<file path="config.mk">
export PLATFORM = ihp-sg13g2
export DESIGN_NAME = serial_full_subtractor
export DESIGN_NICKNAME = d
export VERILOG_FILES = /design/src/rtl/serial_full_subtractor.sv
export SDC_FILE = /design/constraint.sdc
export NUM_CORES = 1
export LEC_CHECK = 0
export BUFFER_PORTS_ARGS = -buffer_cell sg13g2_buf_4
export CORE_UTILIZATION = 54
export DETAILED_ROUTE_END_ITERATION = 10
export PLACE_DENSITY = 0.87
export SLEW_MARGIN = 0
export SYNTH_ARGS = -nofsm -noshare
export SYNTH_HDL_FRONTEND = slang
export SYNTH_SLANG_ARGS = --single-unit
</file>
<file path="constraint.sdc">
create_clock -name clk -period 1.2 [get_ports clk]
set_clock_uncertainty 0.1 [all_clocks]
set_input_delay 0.12 -clock clk [delete_from_list [all_inputs] [get_ports clk]]
set_output_delay 0.12 -clock clk [all_outputs]
set_load 0.02 [all_outputs]
</file>
<file path="src/rtl/serial_full_subtractor.sv">
// serial_full_subtractor
//   Bit-serial subtractor: diff = a - b - borrow_in (mod 2^WIDTH), LSB first.
//   One full-subtractor cell and a borrow flop process one bit per clock.
//   Operands enter through a valid/ready handshake, and the result leaves through one.
//
// Parameters
//   WIDTH       operand/result width (>=1)
//
// Ports
//   clk         rising-edge clock
//   rst         synchronous active-high reset
//   in_valid    operands valid          in_ready   accepting (IDLE only)
//   a, b        minuend / subtrahend    borrow_in  borrow into bit 0
//   out_valid   result valid            out_ready  consumer accepts result
//   diff        a - b - borrow_in       borrow_out final borrow (unsigned a < b+bin)
//   busy        high in SHIFT and DONE
//   overflow    (only with SERIAL_SUB_OVF_EN) two's-complement overflow,
//               valid with out_valid
//
// Build option: define SERIAL_SUB_OVF_EN to add the overflow output.
module serial_full_subtractor #(
  parameter int WIDTH = 8
) (
  input  logic             clk,
  input  logic             rst,
  input  logic             in_valid,
  output logic             in_ready,
  input  logic [WIDTH-1:0] a,
  input  logic [WIDTH-1:0] b,
  input  logic             borrow_in,
  output logic             out_valid,
  input  logic             out_ready,
  output logic [WIDTH-1:0] diff,
  output logic             borrow_out,
`ifdef SERIAL_SUB_OVF_EN
  output logic             overflow,
`endif
  output logic             busy
);

  localparam int CW = (WIDTH > 1) ? $clog2(WIDTH) : 1;

  typedef enum logic [1:0] {IDLE, SHIFT, DONE} state_t;

  state_t           state;
  logic [WIDTH-1:0] a_sh, b_sh;
  logic [CW-1:0]    cnt;
  logic             bw;

`ifdef SERIAL_SUB_OVF_EN
  logic             a_msb, b_msb;
`endif

  // Full-subtractor cell on the current LSBs
  logic             d, bo, last;
  logic [WIDTH-1:0] diff_nxt;

  always_comb begin
    d    = a_sh[0] ^ b_sh[0] ^ bw;
    bo   = (~a_sh[0] & b_sh[0]) | (~(a_sh[0] ^ b_sh[0]) & bw);
    last = (cnt == CW'(WIDTH - 1));
    // Result bits arrive LSB first, so enter at the MSB and shift right;
    // after WIDTH shifts bit 0 has reached position 0.
    diff_nxt            = diff >> 1;
    diff_nxt[WIDTH-1]   = d;
  end

  always_ff @(posedge clk) begin
    if (rst) begin
      state      <= IDLE;
      in_ready   <= 1'b1;
      out_valid  <= 1'b0;
      busy       <= 1'b0;
      diff       <= '0;
      borrow_out <= 1'b0;
      cnt        <= '0;
      bw         <= 1'b0;
      a_sh       <= '0;
      b_sh       <= '0;
`ifdef SERIAL_SUB_OVF_EN
      overflow   <= 1'b0;
      a_msb      <= 1'b0;
      b_msb      <= 1'b0;
`endif
    end else begin
      case (state)
        IDLE: begin
          if (in_valid && in_ready) begin
            state    <= SHIFT;
            in_ready <= 1'b0;
            busy     <= 1'b1;
            a_sh     <= a;
            b_sh     <= b;
            bw       <= borrow_in;
            cnt      <= '0;
`ifdef SERIAL_SUB_OVF_EN
            a_msb    <= a[WIDTH-1];
            b_msb    <= b[WIDTH-1];
`endif
          end
        end
        SHIFT: begin
          a_sh <= a_sh >> 1;
          b_sh <= b_sh >> 1;
          bw   <= bo;
          diff <= diff_nxt;
          cnt  <= cnt + 1'b1;
          if (last) begin
            state      <= DONE;
            out_valid  <= 1'b1;
            borrow_out <= bo;
`ifdef SERIAL_SUB_OVF_EN
            // d is the result MSB produced this cycle
            overflow   <= (a_msb ^ b_msb) & (d ^ a_msb);
`endif
          end
        end
        DONE: begin
          // Result holds until taken; no accept in the same cycle.
          if (out_valid && out_ready) begin
            state     <= IDLE;
            out_valid <= 1'b0;
            busy      <= 1'b0;
            in_ready  <= 1'b1;
          end
        end
        default: begin
          state     <= IDLE;
          in_ready  <= 1'b1;
          out_valid <= 1'b0;
          busy      <= 1'b0;
        end
      endcase
    end
  end

endmodule

</file>
==> impl_metrics.ini, run 1 <==
[yosys]
synth_cell_type_count = 27
netlist_top_cells_area = sg13g2_dfrbpq_1 (51%), sg13g2_nor3_2 (6.5%), sg13g2_mux2_1 (6.1%), sg13g2_nor2_1 (4.7%), sg13g2_a21oi_1 (4.5%)
post-synth-top-area-fraction_pct = 51.2
postSynthCellCount = 175
yosysWarnings = 1
synth_sequential_area_ratio_pct = 51.2
yosys.area.top_type = sg13g2_dfrbpq_1
syn-cell-area_sq_um = 3250
avgSynthCellArea_sq_um = 18.6
synth_seq_cells = 34

[job]
drv.max_cap_violation_count = 0

[placed_design]
globalplace.congestion = 0.465
port-buffer-count = 32
place_hpwl_um = 4200
post-place-ws_ns = 0.114
postPlaceCellArea_sq_um = 3870

[detailed_routing]
number_of_remaining_drc_errors = 0
drt_first_pass_iters = 4
first_iter_violations = 42
total_number_of_vias = 1314
antenna_left = 0
wl_per_cell_um = 19.7
vias_per_cell = 5.00
postRouteWirelength_um = 5180

[clock_tree]
worstSkewPairLatency_ns = 0.22
cts.htree.levels = 3
clock_tree.buffer_depth = 2
clock_tree_from_tritoncts = built
cts-buffers-inserted = 9
cts.sink_count = 34
clockRootBuffer = sg13g2_buf_4
clk_pin_slew_worst_paths_ns = 0.04

[final_layout]
fraction_of_final_layout_cells_sized_beyond_drive_strength_1_pct = 29.7
design.final.nets = 280
final_design_area_no_fill_sq_um = 4090
layout_commonest_cell = sg13g2_buf_4
utilization_pct = 70.0
final_cell_mix = sg13g2_buf_4 (41), sg13g2_dfrbpq_1 (34), sg13g2_tiehi (34)
number_of_inserted_diodes = 0
area_growth_synth_to_finish_pct = 25.8

[min_path]
worstHoldStart = borrow_in
hold_path_end = bw
min_path_cells = 3
timing.hold.worst.class = in -> reg

[worst_setup_path]
worst_r2r_path_depth = 5
worst_setup_path_start_kind = register
cp.required_ns = 1.18
worst-setup-path-type = reg -> reg
timing.critical_path.cells = buf_1, or2_2, buf_1, nor2_1, nor3_1
cp_slowest_cell = sg13g2_or2_2
worst-r2r-setup-slack_ns = 0.10
crit_arrival_ns = 1.08
worst_path_most_repeated_cell = sg13g2_buf_1
critical_path_peak_fanout = 8
cpPeakStageDelay_ns = 0.19
rr_startpoint = state[1]
endpoint_kind = register
r2r-end = b_sh[2]

[sta]
pins_over_their_fanout_limit = 0
unrepaired_setup_endpoints_after_global_routing = false
worst_slack_ns = 0.103
setup-tns-final_ns = 0
timing.fmax_mhz = 912
worst_slew_pin_slew_ns = 0.214
min_period_over_period_pct = 91.4
finalHoldViolations = 0
drv_slew = 0
fin_crit_ns = 1.10
whs_ns = 0.0369
setup_viol = 0
relSlewSlack_pct = 91.5

[power]
power.density_cell_area_nw_per_um2 = 628
p_leak_nw = 136
ir_worst_vdd_mv = 4.58

[run_status]
status = complete, no violations

[global_routing]
globalRoute.totalOverflow = 0
number_of_antenna_violations_at_the_first_check_in_global_routing = 0
grt_pass1_wl_um = 8650
grt_max_degree = 9
vias_in_the_first_global_route = 1442
groute.usage.overall_pct = 6.27

[floorplan]
fp.coreArea_sq_um = 5840
die_height_um = 113
design.portCount = 33
tap_cells = 0
placementRows = 20
dieArea_sq_um = 12700
initial_core_util_pct = 55.7
die_w_um = 113
==> flip-flops by register name (all words and copies together), names as in the netlist <==
name	count
cnt	3
in_ready	1
b_sh	8
state	2
diff	8
bw	1
borrow_out	1
busy	1
a_sh	8
out_valid	1
==> metrics by stage <==
step                      instances  total power [mW]
after CTS                       263              2.58
after global placement          245              2.01
after global routing            263              2.68
after detailed placement        245              2.02
final                           263              2.57
after floorplan                 208              1.95
==> cell families (layout without fill, tap and decap cells) <==
kind of cell / after synthesis / count (layout) / synth area share [%]
buf+inv: 14 / 69 / 6.70
simple gates: 87 / 87 / 26.1
xor+xnor: 3 / 3 / 1.34
other cells: 1 / 34 / 0.223
compound gates: 22 / 22 / 6.47
flops: 34 / 34 / 51.2
mux: 14 / 14 / 7.98
==> what timing repair did <==
item | 4_1_cts | 5_1_grt
gates resized for setup | 0 | 2
setup buffers | 0 | 0
setup endpoints to repair | 0 | 1
hold buffers | 3 | 0
hold endpoints to repair | 4 | 0
==> final cells by class <==
cell class | instances | area (sq um)
Multi-Input combinational cell | 126 | 1360
Timing Repair Buffer | 51 | 635
Clock inverter | 6 | 32.7
Fill cell | 272 | 1750
Clock buffer | 9 | 131
Inverter | 3 | 16.3
Tie cell | 34 | 247
Sequential cell | 34 | 1670
==> layer usage <==
layer | vias to the layer above | routed length [um] | GRT usage [%]
Metal5 | - | 0 | 0
Metal4 | 0 | 40 | 0
Metal3 | 14 | 1920 | 8.67
Metal2 | 548 | 3220 | 17.5
Metal1 | 752 | - | -
==> cells in the mapped netlist <==
cell             instances
sg13g2_a21oi_1          16
sg13g2_a21oi_2           1
sg13g2_a22oi_1           3
sg13g2_buf_1             3
sg13g2_buf_16            2
sg13g2_buf_2             3
sg13g2_buf_4             1
sg13g2_buf_8             2
sg13g2_dfrbpq_1         34
sg13g2_inv_1             3
sg13g2_mux2_1           11
sg13g2_mux2_2            3
sg13g2_nand2_1          20
sg13g2_nand2b_1          3
sg13g2_nand2b_2          1
sg13g2_nand3_1           1
sg13g2_nand4_1           1
sg13g2_nor2_1           21
sg13g2_nor2_2           12
sg13g2_nor2b_1           5
sg13g2_nor3_1            7
sg13g2_nor3_2           13
sg13g2_o21ai_1           2
sg13g2_or2_2             2
sg13g2_or3_2             1
sg13g2_tiehi             1
sg13g2_xnor2_1           3
==> how the worst max path moves through the flow <==
stage,from,to,slack [ns],cells after the start
after floorplan,in_ready,a_sh[0],0.22,6
after global placement,state[1],b_sh[2],0.16,5
after detailed placement,state[0],diff[0],0.11,5
after CTS,state[0],diff[0],0.1,5
after global routing,state[1],b_sh[0],0.008,5
final,state[1],b_sh[2],0.10,5
==> critical path, delay by kind of cell, from the launching register on <==
| kind | cells | cell delay, ns |
|---|---|---|
| and+or+nand+nor | 3 | 0.35 |
| DFF | 1 | 0.18 |
| buffers and inverters | 2 | 0.33 |
==> power breakdown <==
group	internal, mW	switching, mW	total (mW)
Sequential	1.63	0.0355	1.67
Combinational	0.170	0.174	0.344
Clock	0.289	0.268	0.558
Total	2.09	0.478	2.57
(Power assumes the default switching activity.)
==> inputs of run 2 (changes only) <==
--- a/config.mk
+++ b/config.mk
@@ -5,10 +5,11 @@
 export SDC_FILE = /design/constraint.sdc
 export NUM_CORES = 1
 export LEC_CHECK = 0
+export ABC_AREA = 1
 export BUFFER_PORTS_ARGS = -buffer_cell sg13g2_buf_4
 export CORE_UTILIZATION = 54
 export DETAILED_ROUTE_END_ITERATION = 10
-export PLACE_DENSITY = 0.87
+export PLACE_DENSITY = 0.88
 export SLEW_MARGIN = 0
 export SYNTH_ARGS = -nofsm -noshare
 export SYNTH_HDL_FRONTEND = slang
==> impl_metrics.ini, run 2 <==
[yosys]
synth.top_cells.by_count = sg13g2_a21oi_1 (49), sg13g2_dfrbpq_1 (34), sg13g2_o21ai_1 (25)
syn-cell-area_sq_um = 2950
yosysWarnings = 1
dominantRegCellSynth = sg13g2_dfrbpq_1
avgSynthCellArea_sq_um = 16.1
yosysMostFrequentCell = sg13g2_a21oi_1
synth_cell_type_count = 19
synth_sequential_area_ratio_pct = 56.4
netlist_top_cells_area = sg13g2_dfrbpq_1 (56%), sg13g2_a21oi_1 (15%), sg13g2_o21ai_1 (7.7%), sg13g2_nor2b_1 (4.3%), sg13g2_nand2_1 (3.9%)
postSynthCellCount = 183
post-synth-top-area-fraction_pct = 56.4
synth_seq_cells = 34
yosys.area.top_type = sg13g2_dfrbpq_1

[sta]
setup_viol = 0
fin_crit_ns = 1.08
unrepaired_setup_endpoints_after_global_routing = false
worst_slack_ns = 0.120
finalHoldViolations = 0
drv_slew = 0
min_period_over_period_pct = 90.0
pins_over_their_fanout_limit = 0
setup-tns-final_ns = 0
relSlewSlack_pct = 91.3
worst_slew_pin_slew_ns = 0.217
timing.fmax_mhz = 926

[clock_tree]
clk_pin_slew_worst_paths_ns = 0.04
cts.htree.levels = 3
cts.sink_count = 34
cts-buffers-inserted = 9
clock_tree_from_tritoncts = built
clock_tree.buffer_depth = 2
worstSkewPairLatency_ns = 0.22
clockRootBuffer = sg13g2_buf_4

[worst_setup_path]
critical_path_peak_fanout = 7
crit_arrival_ns = 1.07
endpoint_kind = register
worst_setup_path_start_kind = register
cp.required_ns = 1.20
cpPeakStageDelay_ns = 0.22
timing.critical_path.buf_inv = 3
worst-setup-path-type = reg -> reg
timing.critical_path.cells = inv_4, nor2_2, buf_1, buf_1, a21oi_1, a21oi_1
cp_slowest_cell = sg13g2_dfrbpq_1
crit_family = buffers and inverters

[floorplan]
tap_cells = 0
fp.coreArea_sq_um = 5270
placementRows = 19
die_w_um = 109
initial_core_util_pct = 56.0
design.portCount = 33
die_height_um = 109
dieArea_sq_um = 11900

[final_layout]
layout_commonest_cell = sg13g2_a21oi_1
number_of_inserted_diodes = 0
final_cell_mix = sg13g2_a21oi_1 (49), sg13g2_buf_4 (41), sg13g2_dfrbpq_1 (34), sg13g2_tiehi (34), sg13g2_o21ai_1 (25)
top_regs = a_sh x8, b_sh x8, diff x8
design.final.nets = 289
fraction_of_final_layout_cells_sized_beyond_drive_strength_1_pct = 19.1
area_growth_synth_to_finish_pct = 32.6

[power]
p_leak_nw = 110
power.switching_uw = 568
fin_total_pwr_mw = 2.76
cell_internal_pwr_mw = 2.19
ir_worst_vdd_mv = 5.20
share_clk_of_total_power_pct = 20.6
power_frac_comb_pct = 15.7
p_seq_share_pct = 63.8
swShare_pct = 20.6
power.density_cell_area_nw_per_um2 = 704

[detailed_routing]
vias_per_cell = 4.93
antenna_left = 0
postRouteWirelength_um = 5130
drt-metal2-wl_um = 3080
metal4_wirelength_um = 97
wl_per_cell_um = 18.9
drt_first_pass_iters = 4
total_number_of_vias = 1340
first_iter_violations = 66
number_of_remaining_drc_errors = 0
wl_metal3_um = 1960

[global_routing]
vias_in_the_first_global_route = 1346
number_of_antenna_violations_at_the_first_check_in_global_routing = 0
grt_max_degree = 9
groute.usage.overall_pct = 6.60
globalRoute.totalOverflow = 0
grt_pass1_wl_um = 8470

[placed_design]
place_hpwl_um = 3980
post-place-ws_ns = 0.150
port-buffer-count = 32
globalplace.congestion = 0.466

[min_path]
timing.hold.worst.class = in -> reg

[run_status]
status = complete, no violations

[job]
drv.max_cap_violation_count = 0
[run 2: cell types whose count changed in the layout (fill, tap and decap cells not counted), sizes merged, moves of 3 or more]
cell,before,now
a21oi,17,50
nor2,33,6
o21ai,2,25
nor3,20,0
mux2,14,0
inv,9,21
nor2b,5,14
nand3,1,6
a22oi,3,0
nand2,20,17
[run 2: worst reg2reg max path, stage by stage (launching register included)]
cell and delay [ns]:
sg13g2_dfrbpq_1 0.22, sg13g2_inv_4 0.06, sg13g2_nor2_2 0.10, sg13g2_buf_1 0.18, sg13g2_buf_1 0.13, sg13g2_a21oi_1 0.08
sg13g2_a21oi_1 0.09
[run 2: what timing repair did]
action,in CTS,in global routing
resized for setup,0,1
endpoints found under the setup margin,0,1
hold buffers,2,0
endpoints found under the hold margin,2,0
setup buffers,0,0
[run 2: final cells by class]
class                           instances  area (sq um)
Fill cell                             240          1360
Clock buffer                            9           131
Sequential cell                        34          1670
Timing Repair Buffer                   52           670
Multi-Input combinational cell        122          1080
Inverter                               15          87.1
Clock inverter                          6          32.7
Tie cell                               34           247
[run 2: cell families after synthesis]
logic type | count (synthesis) | synth area share (%)
simple gates | 46 | 13.0
xor+xnor | 1 | 0.491
compound gates | 75 | 23.2
other cells | 1 | 0.246
flops | 34 | 56.4
buf+inv | 26 | 6.70
[run 2: final timing paths]
kind / startpoint / end / slack [ns] / depth (start not counted)
worst max register to register: state[0] / b_sh[3] / 0.12 / 6
worst max-delay path: state[0] / b_sh[3] / 0.12 / 6
worst min-delay path: a[2] / a_sh[2] / 0.05 / 4
worst min register to register: diff[2] / diff[2] / 0.21 / 2
[run 2: per-layer routing]
metal   part of all wire (%)  up-vias  track usage (%)
Metal1                     -      782                -
Metal2                    60      538             19.0
Metal3                    38       20             8.85
Metal4                   1.9        0                0
Metal5                     0        -                0
[run 2: metrics by stage]
step	util [%]	instances	area (sq um)	hold WS, ns
6_report	74.2	272	3920	0.0503
5_1_grt	74.2	272	3920	0.0358
3_5_place_dp	70.5	255	3720	0.196
3_3_place_gp	70.5	255	3720	0.190
2_1_floorplan	-	216	3190	0.134
4_1_cts	74.2	272	3910	0.0436
[run 2: power by group through the flow]
stage               clock network [mW]  registers [mW]  logic (mW)
floorplan                            0            1.78       0.239
global placement                     0            1.77       0.412
detailed placement                   0            1.77       0.424
CTS                              0.582            1.76       0.431
global route                     0.635            1.77       0.484
finish                           0.568            1.76       0.432
==> inputs of run 3 (changes only) <==
==> constraint.sdc (replaced) <==
create_clock -name clk -period 1.3 [get_ports clk]
set_clock_uncertainty 0.1 [all_clocks]
set_input_delay 0.13 -clock clk [delete_from_list [all_inputs] [get_ports clk]]
set_output_delay 0.13 -clock clk [all_outputs]
set_load 0.02 [all_outputs]
==> impl_metrics.ini, run 3 (synthesis gave the netlist of run 2 again) <==
[global_routing]
number_of_antenna_violations_at_the_first_check_in_global_routing = 0
groute.usage.overall_pct = 6.04
vias_in_the_first_global_route = 1366
globalRoute.totalOverflow = 0
grt_pass1_wl_um = 7930
grt_max_degree = 9

[worst_setup_path]
worst-setup-path-type = reg -> reg
crit_arrival_ns = 1.09
r2r-end = b_sh[2]
cp.required_ns = 1.30
worst_setup_path_start_kind = register
worst-r2r-setup-slack_ns = 0.21
endpoint_kind = register
rr_startpoint = state[0]
critical_path_peak_fanout = 8
worst_r2r_path_depth = 7

[clock_tree]
cts.repair_timing.setup_buffer_count = 0
clock_tree_from_tritoncts = built
postCtsResizedCells = 0
cts.htree.levels = 3
cts_hold_bufs = 2
cts-buffers-inserted = 9
worstSkewPairLatency_ns = 0.22
clockRootBuffer = sg13g2_buf_4
clock_tree.buffer_depth = 2
clk_pin_slew_worst_paths_ns = 0.04
cts.sink_count = 34

[detailed_routing]
vias_per_cell = 5.08
wl_per_cell_um = 17.8
first_iter_violations = 78
wl_metal3_um = 1980
total_number_of_vias = 1378
metal4_wirelength_um = 115
drt-metal2-wl_um = 2740
postRouteWirelength_um = 4840
drt_first_pass_iters = 4
antenna_left = 0
number_of_remaining_drc_errors = 0

[final_layout]
final_cell_mix = sg13g2_a21oi_1 (49), sg13g2_buf_4 (41), sg13g2_dfrbpq_1 (34), sg13g2_tiehi (34), sg13g2_o21ai_1 (25)
design.final.nets = 288
fraction_of_final_layout_cells_sized_beyond_drive_strength_1_pct = 18.5
top_regs = a_sh x8, b_sh x8, diff x8
layout_commonest_cell = sg13g2_a21oi_1
number_of_inserted_diodes = 0
fill_cells = 248
area_growth_synth_to_finish_pct = 31.7

[sta]
unrepaired_setup_endpoints_after_global_routing = false
worst_slew_pin_slew_ns = 0.197
drv_slew = 0
relSlewSlack_pct = 92.1
pins_over_their_fanout_limit = 0
finalHoldViolations = 0
setup_viol = 0
fin_crit_ns = 1.09
timing.fmax_mhz = 919
min_period_over_period_pct = 83.7
setup-tns-final_ns = 0

[floorplan]
tap_cells = 0
dieArea_sq_um = 11900
placementRows = 19
fp.coreArea_sq_um = 5270
die_w_um = 109
initial_core_util_pct = 56.0
die_height_um = 109
design.portCount = 33

[min_path]
worstHoldStart = a[2]
min_path_cells = 4
hold_path_end = a_sh[2]
timing.hold.worst.class = in -> reg

[power]
share_clk_of_total_power_pct = 20.5
power.switching_uw = 511
p_seq_share_pct = 64.2
ir_worst_vdd_mv = 7.69
swShare_pct = 20.3
power.density_cell_area_nw_per_um2 = 648
power_frac_comb_pct = 15.2
fin_total_pwr_mw = 2.52
p_leak_nw = 109
cell_internal_pwr_mw = 2.01

[placed_design]
place_hpwl_um = 3770
port-buffer-count = 32
globalplace.congestion = 0.473

[run_status]
status = complete, no violations

[job]
drv.max_cap_violation_count = 0
-- run 3: cell types whose count changed in the layout (fill, tap and decap cells not counted) --
cell          before  now
sg13g2_buf_1      11   12
sg13g2_buf_2       5    4
sg13g2_buf_8       2    1
-- run 3: area by class of cell --
type / instances / area [sq um] / share of cell area [%]
clock buffer: 9 / 131 / 3.36
clock inverter: 6 / 32.7 / 0.840
inverter: 15 / 87.1 / 2.24
multi-input combinational: 122 / 1080 / 27.8
sequential: 34 / 1670 / 42.8
tie: 34 / 247 / 6.34
timing repair buffer: 51 / 644 / 16.6
-- run 3: worst max path at each step --
stage | start | to | slack, ns | cells past startpoint
floorplan | in_ready | a_sh[7] | 0.36 | 5
global placement | in_ready | b_sh[6] | 0.28 | 6
detailed placement | state[0] | b_sh[1] | 0.23 | 7
CTS | state[0] | b_sh[2] | 0.21 | 7
global route | state[0] | b_sh[1] | 0.12 | 7
finish | state[0] | b_sh[2] | 0.21 | 7
-- run 3: stage by stage --
stage / util, % / cell area, sq um / hold WS, ns / std cells / setup slack, ns
6_report: 73.8 / 3890 / 0.0583 / 271 / 0.211
3_3_place_gp: 70.0 / 3690 / 0.188 / 254 / 0.280
5_1_grt: 73.8 / 3890 / 0.0420 / 271 / 0.120
3_5_place_dp: 70.0 / 3690 / 0.196 / 254 / 0.227
4_1_cts: 73.8 / 3890 / 0.0505 / 271 / 0.205
2_1_floorplan: - / 3190 / 0.144 / 216 / 0.360
-- run 3: power by group through the flow --
stage	clock (mW)	sequential, mW	combinational [mW]
final	0.518	1.62	0.385
after floorplan	0	1.65	0.220
after CTS	0.530	1.62	0.387
after global placement	0	1.63	0.369
after detailed placement	0	1.64	0.380
after global routing	0.579	1.63	0.427
-- run 3: worst max-delay path: stages (launching register included) --
cell             delay (ns)
sg13g2_dfrbpq_1        0.22
sg13g2_inv_4           0.05
sg13g2_nor2_2          0.14
sg13g2_buf_1           0.13
sg13g2_buf_2           0.13
sg13g2_nor2b_1         0.05
sg13g2_a21oi_1         0.08
sg13g2_a21oi_1         0.07
-- run 3: metal layers --
layer   part of all wire, %  GRT usage [%]  vias to the layer above
Metal5                    0              0                        -
Metal4                  2.4              0                        0
Metal3                   41           8.32                       28
Metal2                   57           17.1                      570
Metal1                    -              -                      780
